## src/rtl/cpu_pkg.sv

```systemverilog
// Shared CPU definitions: instruction-memory depth and the image loader FSM states.
package cpu_pkg;

  localparam int IMEM_DEPTH = 256;

  typedef enum logic [2:0] {
    IDLE,
    HDR_HI,
    HDR_LO,
    DATA,
    WRITE,
    CKSUM,
    DONE,
    ERROR
  } loader_state_e;

endpackage

```

## src/rtl/imem_word_assembler.sv

```systemverilog
// Collects big-endian bytes into a 32-bit word; word_full flags the byte that completes it.
module imem_word_assembler (
  input  logic        clk,
  input  logic        reset,
  input  logic        clear,
  input  logic        shift_en,
  input  logic [7:0]  byte_in,
  output logic        word_full,
  output logic [31:0] word_next
);

  // Only the first three bytes are stored; the fourth completes word_next
  // combinationally so the caller can register the write in the same edge.
  logic [23:0] word_q, word_d;
  logic [1:0]  cnt_q, cnt_d;

  assign word_next = {word_q, byte_in};
  assign word_full = shift_en && (cnt_q == 2'd3);

  always_comb begin
    word_d = word_q;
    cnt_d  = cnt_q;
    if (clear) begin
      word_d = '0;
      cnt_d  = '0;
    end else if (shift_en) begin
      word_d = word_next[23:0];
      cnt_d  = cnt_q + 2'd1;
    end
  end

  always_ff @(posedge clk or posedge reset) begin
    if (reset) begin
      word_q <= '0;
      cnt_q  <= '0;
    end else begin
      word_q <= word_d;
      cnt_q  <= cnt_d;
    end
  end

endmodule

```

## src/rtl/imem_loader.sv

```systemverilog
// Loads a byte-serial, checksummed program image into instruction memory and
// releases cpu_hold only once the whole image has been written and verified.
module imem_loader
  import cpu_pkg::*;
#(
  parameter int ADDR_WIDTH = 8,
  parameter int MAX_WORDS  = IMEM_DEPTH
) (
  input  logic                  clk,
  input  logic                  reset,
  input  logic                  start,
  input  logic                  byte_valid,
  input  logic [7:0]            byte_data,
  output logic                  byte_ready,
  output logic                  mem_we,
  output logic [ADDR_WIDTH-1:0] mem_addr,
  output logic [31:0]           mem_wdata,
  output logic                  cpu_hold,
  output logic                  done,
  output logic                  error,
  output logic [ADDR_WIDTH:0]   words_loaded
);

  localparam logic [16:0] MAX_W = 17'(MAX_WORDS);
  localparam logic [ADDR_WIDTH:0] WL_ONE = {{ADDR_WIDTH{1'b0}}, 1'b1};

  loader_state_e state_q, state_d;
  logic [7:0]  cnt_hi_q, cnt_hi_d;
  logic [15:0] count_q, count_d;
  logic [7:0]  xor_q, xor_d;
  logic                  byte_ready_q, byte_ready_d;
  logic                  mem_we_q, mem_we_d;
  logic [ADDR_WIDTH-1:0] mem_addr_q, mem_addr_d;
  logic [31:0]           mem_wdata_q, mem_wdata_d;
  logic                  cpu_hold_q, cpu_hold_d;
  logic                  done_q, done_d;
  logic                  error_q, error_d;
  logic [ADDR_WIDTH:0]   words_loaded_q, words_loaded_d;

  logic        xfer, restart, word_full;
  logic [31:0] word_next;
  logic [15:0] hdr_count;

  assign xfer      = byte_valid & byte_ready_q;
  assign restart   = start && (state_q == IDLE || state_q == DONE || state_q == ERROR);
  assign hdr_count = {cnt_hi_q, byte_data};

  imem_word_assembler u_asm (
    .clk       (clk),
    .reset     (reset),
    .clear     (restart),
    .shift_en  (xfer && (state_q == DATA)),
    .byte_in   (byte_data),
    .word_full (word_full),
    .word_next (word_next)
  );

  always_comb begin
    state_d        = state_q;
    cnt_hi_d       = cnt_hi_q;
    count_d        = count_q;
    xor_d          = xor_q;
    mem_we_d       = 1'b0;
    mem_addr_d     = mem_addr_q;
    mem_wdata_d    = mem_wdata_q;
    cpu_hold_d     = cpu_hold_q;
    done_d         = done_q;
    error_d        = error_q;
    words_loaded_d = words_loaded_q;
    case (state_q)
      IDLE, DONE, ERROR: begin
        if (start) begin
          state_d        = HDR_HI;
          cpu_hold_d     = 1'b1;
          done_d         = 1'b0;
          error_d        = 1'b0;
          words_loaded_d = '0;
          xor_d          = '0;
        end
      end
      HDR_HI: if (xfer) begin
        cnt_hi_d = byte_data;
        xor_d    = xor_q ^ byte_data;
        state_d  = HDR_LO;
      end
      HDR_LO: if (xfer) begin
        count_d = hdr_count;
        xor_d   = xor_q ^ byte_data;
        if ({1'b0, hdr_count} > MAX_W) begin
          state_d = ERROR;
          error_d = 1'b1;
        end else if (hdr_count == 16'd0) begin
          state_d = CKSUM;
        end else begin
          state_d = DATA;
        end
      end
      DATA: if (xfer) begin
        xor_d = xor_q ^ byte_data;
        if (word_full) begin
          state_d        = WRITE;
          mem_we_d       = 1'b1;
          mem_addr_d     = words_loaded_q[ADDR_WIDTH-1:0];
          mem_wdata_d    = word_next;
          words_loaded_d = words_loaded_q + WL_ONE;
        end
      end
      // words_loaded already counts the word being written this cycle
      WRITE: state_d = (16'(words_loaded_q) == count_q) ? CKSUM : DATA;
      CKSUM: if (xfer) begin
        if (byte_data == xor_q) begin
          state_d    = DONE;
          done_d     = 1'b1;
          cpu_hold_d = 1'b0;
        end else begin
          state_d = ERROR;
          error_d = 1'b1;
        end
      end
      default: state_d = IDLE;
    endcase
    byte_ready_d = (state_d == HDR_HI) || (state_d == HDR_LO) ||
                   (state_d == DATA)   || (state_d == CKSUM);
  end

  always_ff @(posedge clk or posedge reset) begin
    if (reset) begin
      state_q        <= IDLE;
      cnt_hi_q       <= '0;
      count_q        <= '0;
      xor_q          <= '0;
      byte_ready_q   <= 1'b0;
      mem_we_q       <= 1'b0;
      mem_addr_q     <= '0;
      mem_wdata_q    <= '0;
      cpu_hold_q     <= 1'b1;
      done_q         <= 1'b0;
      error_q        <= 1'b0;
      words_loaded_q <= '0;
    end else begin
      state_q        <= state_d;
      cnt_hi_q       <= cnt_hi_d;
      count_q        <= count_d;
      xor_q          <= xor_d;
      byte_ready_q   <= byte_ready_d;
      mem_we_q       <= mem_we_d;
      mem_addr_q     <= mem_addr_d;
      mem_wdata_q    <= mem_wdata_d;
      cpu_hold_q     <= cpu_hold_d;
      done_q         <= done_d;
      error_q        <= error_d;
      words_loaded_q <= words_loaded_d;
    end
  end

  assign byte_ready   = byte_ready_q;
  assign mem_we       = mem_we_q;
  assign mem_addr     = mem_addr_q;
  assign mem_wdata    = mem_wdata_q;
  assign cpu_hold     = cpu_hold_q;
  assign done         = done_q;
  assign error        = error_q;
  assign words_loaded = words_loaded_q;

endmodule

```

## config.mk

```make
export PLATFORM = ihp-sg13g2
export DESIGN_NAME = imem_loader
export DESIGN_NICKNAME = d
export VERILOG_FILES = /design/src/rtl/cpu_pkg.sv /design/src/rtl/imem_word_assembler.sv /design/src/rtl/imem_loader.sv
export SDC_FILE = /design/constraint.sdc
export NUM_CORES = 1
export LEC_CHECK = 0
export ABC_CLOCK_PERIOD_IN_PS = 1970
export BUFFER_PORTS_ARGS = -buffer_cell sg13g2_buf_2
export CORE_MARGIN = 24
export CORE_UTILIZATION = 52
export CTS_CLUSTER_DIAMETER = 50
export DETAILED_ROUTE_END_ITERATION = 6
export PLACE_DENSITY = 0.78
export REMOVE_ABC_BUFFERS = 1
export SYNTH_ARGS = -nofsm -noshare
export SYNTH_HDL_FRONTEND = slang
export SYNTH_HIERARCHICAL = 1
export SYNTH_SLANG_ARGS = --single-unit
```

## constraint.sdc

```tcl
create_clock -name clk -period 1.97 [get_ports clk]
set_clock_uncertainty 0.1 [all_clocks]
set_input_delay 0.2955 -clock clk [delete_from_list [all_inputs] [get_ports clk]]
set_output_delay 0.2955 -clock clk [all_outputs]
set_load 0.02 [all_outputs]
```

==> impl_metrics.yaml, run 1 <==
placement:
  gp_congestion: 0.501
  dp_hpwl_um: 12100
  numPlacedInstances: 534
  placement.cell_area_mm2: 0.0103
  io_buffer_count: 65
power_and_ir_drop:
  leakagePower_nw: 500
  power_density_mw_per_mm2: 732
  vdd_ir_drop_max_mv: 6.65
  power_mw: 8.21
clock_tree:
  cts-hold-fix-buffers: 0
  tritoncts_num_sinks: 115
  ctsResizeCount: 0
  cts_inserted_buffers: 49
  tritoncts: "done"
  clock_path_buffers: 3
  clkSlewWorstSetupHoldPaths_ns: 0.04
  cts_setup_buffers: 0
  clkLatencyLatePin_ns: 0.42
  cts-htree-levels: 5
  cell_at_the_root_of_the_clock_tree: "sg13g2_buf_4"
grt:
  grt.total_usage_pct: 6.77
  grt_antenna_before_repair: 0
  grt-ovfl-total: 0
  first_global_vias: 3818
  maximum_number_of_pins_on_one_net_before_global_route_repair: 17
  first_pass_grt_wire_length_um: 26300
yosys:
  synthMuxAreaShare_pct: 12.2
  synth_area_per_cell_um2: 21.9
  dominant_register_cell_in_the_synthesized_netlist: "sg13g2_dfrbpq_1"
  synth_compound_gate_area_share_pct: 6.83
  ys_seq_area_share_pct: 58.1
  synth-simple-area-share_pct: 13.2
  yosys_warnings: 4
  synth_xor_area_share_pct: 4.04
  syn_inst: 442
  synthDistinctLibCells: 36
  netlist_area_mm2: 0.00969
  dominant_combinational_cell_family_by_area_after_synthesis: "simple AND/OR/NAND/NOR gates"
  ys_seq_elements: 115
sta:
  finalMaxSlewViolations: 0
  setup-violations-final: 0
  timing_worst_slew_pin_value_ns: 0.411
  drv_fanout: 1
  clock.fmax_mhz: 556
  post-route-min-period_ns: 1.80
  fin_setup_tns_ns: 0
  hold_violations: 0
  rsz_0062_raised_after_global_routing: "no"
  period_share_pct: 91.4
  slew-limit-headroom_pct: 83.6
critical_path:
  timing.rr.start: "state_q[0]$_DFF_PP0_"
  worstSetupStartpointType: "flip-flop"
  critical_path_required_ns: 2.16
  timing_worst_setup_path_type: "reg -> reg"
  worstRegToRegCells: 9
  setup.reg_to_reg.worst_slack_ns: 0.17
  crit_start: "state_q[0]$_DFF_PP0_"
  worstReg2RegEnd: "u_asm/word_q[0]$_DFFE_PP0P_"
  critical_path_peak_fanout: 8
  timing.critical_path.arrival_ns: 1.99
  worstSetupEndpoint: "u_asm/word_q[0]$_DFFE_PP0P_"
  worstSetupEndpointType: "flip-flop"
final_layout:
  final_design_area_no_fill_mm2: 0.0112
  final_nets: 597
  antenna_cells: 0
  final_common_cell: "sg13g2_dfrbpq_1"
  fillerInstances: 885
  mostFrequentLayoutCells: "sg13g2_dfrbpq_1, sg13g2_buf_2, sg13g2_mux2_1"
  layout.cells.non_filler: 596
  synthToLayoutAreaGrowth_pct: 15.8
  final_core_utilization_pct: 62.2
  final_layout_size_suffix_gt1_share_pct: 26.3
routing:
  detail_route.first_pass.iterations: 4
  routed_wire_length_per_instance_um: 28.0
  drt.antenna.violating_nets: 0
  drt-vias-per-instance: 6.04
  drc: 0
  route.vias.total: 3598
  drtIter0Drc: 170
  wl_um: 16700
floorplanning:
  tap_cells: 0
  floorplan.die_area_mm2: 0.0340
  floorplan.rows: 35
  chipWidth_um: 185
  core_region_area_mm2: 0.0180
  boundaryPins: 66
  overall_die_height_um: 185
  initial_core_util_pct: 53.7
outcome:
  run_status: "complete, but fails checks"
  failed_checks: "max-fanout violations"
job:
  timing.max_cap.violations: 0
hold_path:
  min_path_type: "in -> reg"
report_power, final:
part	internal [mW]	total [mW]	switching, mW
registers	4.25	4.61	0.359
logic	0.855	1.66	0.808
clock network	1.22	1.94	0.713
cell families after synthesis:
kind of cell           after synthesis
AND/OR/NAND/NOR                    140
flip-flops                         115
multiplexers                        65
AO/OA/AOI/OAI                       55
buffers and inverters               40
XOR/XNOR                            27
layout make-up:
cell class	instances	area, um^2	area share, %
sequential	115	5630	50.2
clock inverter	13	70.8	0.631
inverter	10	54.4	0.485
timing repair buffer	122	1090	9.72
clock buffer	49	856	7.63
multi-input combinational	287	3510	31.3
routing by layer:
metal   vias to the layer above  GRT usage [%]  wire (um)
Metal2                     1621           17.7       9000
Metal3                       83           10.3       7100
Metal4                        0              0        562
Metal1                     1894              -          -
Metal5                        -              0          0
flip-flops by register name (all words and copies together), names as in the netlist:
signal        cells
mem_wdata        32
u_asm/word_q     24
count_q          16
words_loaded      9
cnt_hi_q          8
mem_addr          8
xor_q             8
state_q           3
u_asm/cnt_q       2
byte_ready        1
cpu_hold          1
done              1
error             1
mem_we            1
worst min-delay path by stage:
stage	endpoint	start	depth (start not counted)	slack [ns]
2_1_floorplan	xor_q[0]$_DFFE_PP0P_	xor_q[0]$_DFFE_PP0P_	2	0.19
3_3_place_gp	done$_DFFE_PP0P_	done$_DFFE_PP0P_	2	0.19
3_5_place_dp	error$_DFFE_PP0P_	error$_DFFE_PP0P_	2	0.19
4_1_cts	u_asm/word_q[2]$_DFFE_PP0P_	byte_data[2]	3	0.03
5_1_grt	u_asm/word_q[1]$_DFFE_PP0P_	byte_data[1]	3	0.02
6_report	u_asm/word_q[2]$_DFFE_PP0P_	byte_data[2]	3	0.04
critical path, cell delays in order, from the launching register on:
cell,delay (ns)
sg13g2_dfrbpq_1,0.23
sg13g2_nand3_1,0.21
sg13g2_nor2_1,0.11
sg13g2_buf_1,0.19
sg13g2_buf_1,0.17
sg13g2_buf_1,0.18
sg13g2_buf_1,0.16
sg13g2_buf_1,0.15
sg13g2_nand2b_1,0.12
sg13g2_a21oi_2,0.07
cells in the mapped netlist (2+ instances only):
| master | count | share of area (%) |
|---|---|---|
| sg13g2_or3_1 | 4 | 0.52 |
| sg13g2_inv_1 | 10 | 0.56 |
| sg13g2_buf_16 | 4 | 1.9 |
| sg13g2_and3_1 | 2 | 0.26 |
| sg13g2_nor3_1 | 4 | 0.37 |
| sg13g2_buf_8 | 5 | 1.2 |
| sg13g2_buf_4 | 3 | 0.45 |
| sg13g2_xor2_1 | 21 | 3.1 |
| sg13g2_a21o_1 | 4 | 0.52 |
| sg13g2_nor2b_1 | 4 | 0.37 |
| sg13g2_nand2_1 | 32 | 2.4 |
| sg13g2_mux2_2 | 2 | 0.41 |
| sg13g2_buf_2 | 8 | 0.75 |
| sg13g2_a21oi_2 | 24 | 3.6 |
| sg13g2_xnor2_1 | 6 | 0.90 |
| sg13g2_buf_1 | 10 | 0.75 |
| sg13g2_mux2_1 | 63 | 12 |
| sg13g2_a221oi_1 | 3 | 0.45 |
| sg13g2_dfrbpq_1 | 115 | 58 |
| sg13g2_nor4_1 | 4 | 0.45 |
| sg13g2_nand2b_1 | 38 | 3.6 |
| sg13g2_nor4_2 | 4 | 0.90 |
| sg13g2_nor2_1 | 29 | 2.2 |
| sg13g2_o21ai_1 | 18 | 1.7 |
| sg13g2_nand4_1 | 4 | 0.45 |
| sg13g2_nand3_1 | 7 | 0.66 |
| sg13g2_a21oi_1 | 5 | 0.47 |
through the flow:
step / setup slack [ns] / hold slack [ns]
5_1_grt: 0.0419 / 0.0183
2_1_floorplan: -1.99 / 0.186
4_1_cts: 0.192 / 0.0255
6_report: 0.170 / 0.0402
3_5_place_dp: 0.0868 / 0.189
3_3_place_gp: 0.200 / 0.185
Power figures use the tool's default switching activity.
==> run 2, diff against run 1 <==
ABC_CLOCK_PERIOD_IN_PS = 2200   (was 1970)
CORE_MARGIN = 20   (was 24)
CORE_UTILIZATION = 55   (was 52)
clock period = 2.2 ns   (was 1.97 ns; I/O delays follow)
==> run 2 against run 1 <==
Net effect: the flow still finishes with violations (max-fanout violations); core utilization grew 3.0 points; sequential power shrank 10%; register-to-register slack gained 0.15 ns; final cell count shrank 1.7%; first-iteration DRC count shrank 11%; non-clock buffer count shrank 10; via count shrank 2.0%; largest cell class unchanged; clock power shrank 11%.
==> impl_metrics.yaml, run 2 (synthesis results as in run 1) <==
sta:
  slew-limit-headroom_pct: 86.7
  post-route-min-period_ns: 1.88
  drv_fanout: 1
  hold_violations: 0
  timing_worst_slew_pin_value_ns: 0.333
  period_share_pct: 85.2
  clock.fmax_mhz: 533
  setup-violations-final: 0
  finalMaxSlewViolations: 0
  rsz_0062_raised_after_global_routing: "no"
  holdWs_ns: 0.0765
grt:
  grt_antenna_before_repair: 0
  use_metal3_pct: 11.7
  maximum_number_of_pins_on_one_net_before_global_route_repair: 17
  first_pass_grt_wire_length_um: 25300
  top_usage_layer: "Metal2"
  grt_metal4_usage_pct: 0
  grt-ovfl-total: 0
  first_global_vias: 3745
  gr_metal2_demand_resource_pct: 19.3
  grt.total_usage_pct: 7.55
floorplanning:
  floorplan.rows: 34
  core_region_area_mm2: 0.0170
  initial_core_util_pct: 56.9
  overall_die_height_um: 173
  chipWidth_um: 173
  boundaryPins: 66
  tap_cells: 0
  floorplan.die_area_mm2: 0.0298
clock_tree:
  cell_at_the_root_of_the_clock_tree: "sg13g2_buf_4"
  clock_path_buffers: 3
  cts-htree-levels: 5
  cts-hold-fix-buffers: 0
  cts_inserted_buffers: 49
  clkLatencyLatePin_ns: 0.42
  tritoncts_num_sinks: 115
  ctsResizeCount: 0
  clkSlewWorstSetupHoldPaths_ns: 0.03
  tritoncts: "done"
  cts_setup_buffers: 0
final_layout:
  final_core_utilization_pct: 65.3
  antenna_cells: 0
  layout.cells.non_filler: 586
  final_common_cell: "sg13g2_dfrbpq_1"
  final_layout_size_suffix_gt1_share_pct: 27.1
  final_nets: 587
  mostFrequentLayoutCells: "sg13g2_dfrbpq_1, sg13g2_buf_2, sg13g2_mux2_1"
  largest_register_ff_count: 32
  area_taken_by_flip_flops_and_latches_mm2: 0.00563
  fillerInstances: 788
  synthToLayoutAreaGrowth_pct: 14.7
  final_design_area_no_fill_mm2: 0.0111
  multi_input_area_mm2: 0.00351
power_and_ir_drop:
  vdd_ir_drop_max_mv: 6.41
  p_int_mw: 5.66
  leakagePower_nw: 449
  power_density_mw_per_mm2: 659
  power.combinational.fraction_pct: 20.0
  switchingPower_mw: 1.66
  power_mw: 7.33
  power_frac_seq_pct: 56.3
  p_clk_share_pct: 23.7
  power.share.switching_pct: 22.7
routing:
  drt-vias-per-instance: 6.02
  drc: 0
  drtIter0Drc: 152
  drt.antenna.violating_nets: 0
  route.vias.total: 3527
  routed_wire_length_per_instance_um: 27.2
  detail_route.first_pass.iterations: 4
  wl_um: 16000
placement:
  numPlacedInstances: 524
  gp_congestion: 0.495
  io_buffer_count: 65
  dp_hpwl_um: 11600
  placement.cell_area_mm2: 0.0102
critical_path:
  critical_path_peak_fanout: 8
  timing_worst_setup_path_type: "reg -> reg"
  worstSetupStartpointType: "flip-flop"
  timing.critical_path.arrival_ns: 2.08
  worstSetupEndpointType: "flip-flop"
  critical_path_required_ns: 2.40
job:
  timing.max_cap.violations: 0
outcome:
  run_status: "complete, but fails checks"
  failed_checks: "max-fanout violations"
hold_path:
  min_path_type: "in -> reg"
## run 2: cell types whose count changed in the layout (fill, tap and decap cells not counted)
cell          change
sg13g2_buf_1     -12
sg13g2_buf_4      -2
sg13g2_buf_8      -2
sg13g2_buf_2      +6
## run 2: cell type report
class	instances	area share, %
flip-flops and latches	115	50.7
multi-input cells	287	31.6
repair buffers	112	8.83
clock buffers	49	7.71
clock inverters	13	0.637
inverters	10	0.490
## run 2: final timing paths
path	startpoint	end	slack, ns	cells after the start
max reg2reg	byte_ready$_DFF_PP0_	mem_wdata[5]$_DFFE_PP0P_	0.32	9
max	byte_ready$_DFF_PP0_	mem_wdata[5]$_DFFE_PP0P_	0.32	9
min reg2reg	mem_addr[0]$_DFFE_PP0P_	mem_addr[0]$_DFFE_PP0P_	0.20	2
min	byte_data[2]	u_asm/word_q[2]$_DFFE_PP0P_	0.08	3
min in group asynchronous	reset	u_asm/cnt_q[1]$_DFFE_PP0P_	0.17	2
max in group asynchronous	reset	count_q[15]$_DFFE_PP0P_	1.21	5
## run 2: power groups by stage
stage               clock, mW  sequential, mW  combinational, mW
detailed placement          0            4.16               1.47
global route             1.88            4.19               1.60
CTS                      1.75            4.13               1.48
finish                   1.73            4.13               1.47
floorplan                   0            4.19              0.987
global placement            0            4.15               1.41
## run 2: worst max-delay path: stages (launching register included)
cell,delay (ns)
sg13g2_dfrbpq_1,0.23
sg13g2_nand3_1,0.20
sg13g2_nor2_1,0.12
sg13g2_and3_1,0.19
sg13g2_nand4_1,0.23
sg13g2_nor2_1,0.14
sg13g2_buf_8,0.13
sg13g2_buf_8,0.09
sg13g2_buf_1,0.14
sg13g2_mux2_1,0.19
## run 2: metal layers
layer	routed length, um	vias up	part of all wire (%)
Metal4	341	0	2.1
Metal1	-	1869	-
Metal2	8750	1618	55
Metal5	0	-	0
Metal3	6870	40	43
## run 2: through the flow
stage               setup TNS, ns  setup slack, ns
CTS                             0            0.348
global route                    0            0.196
global placement                0            0.308
detailed placement              0            0.188
finish                          0            0.325
floorplan                  -76.93            -1.79
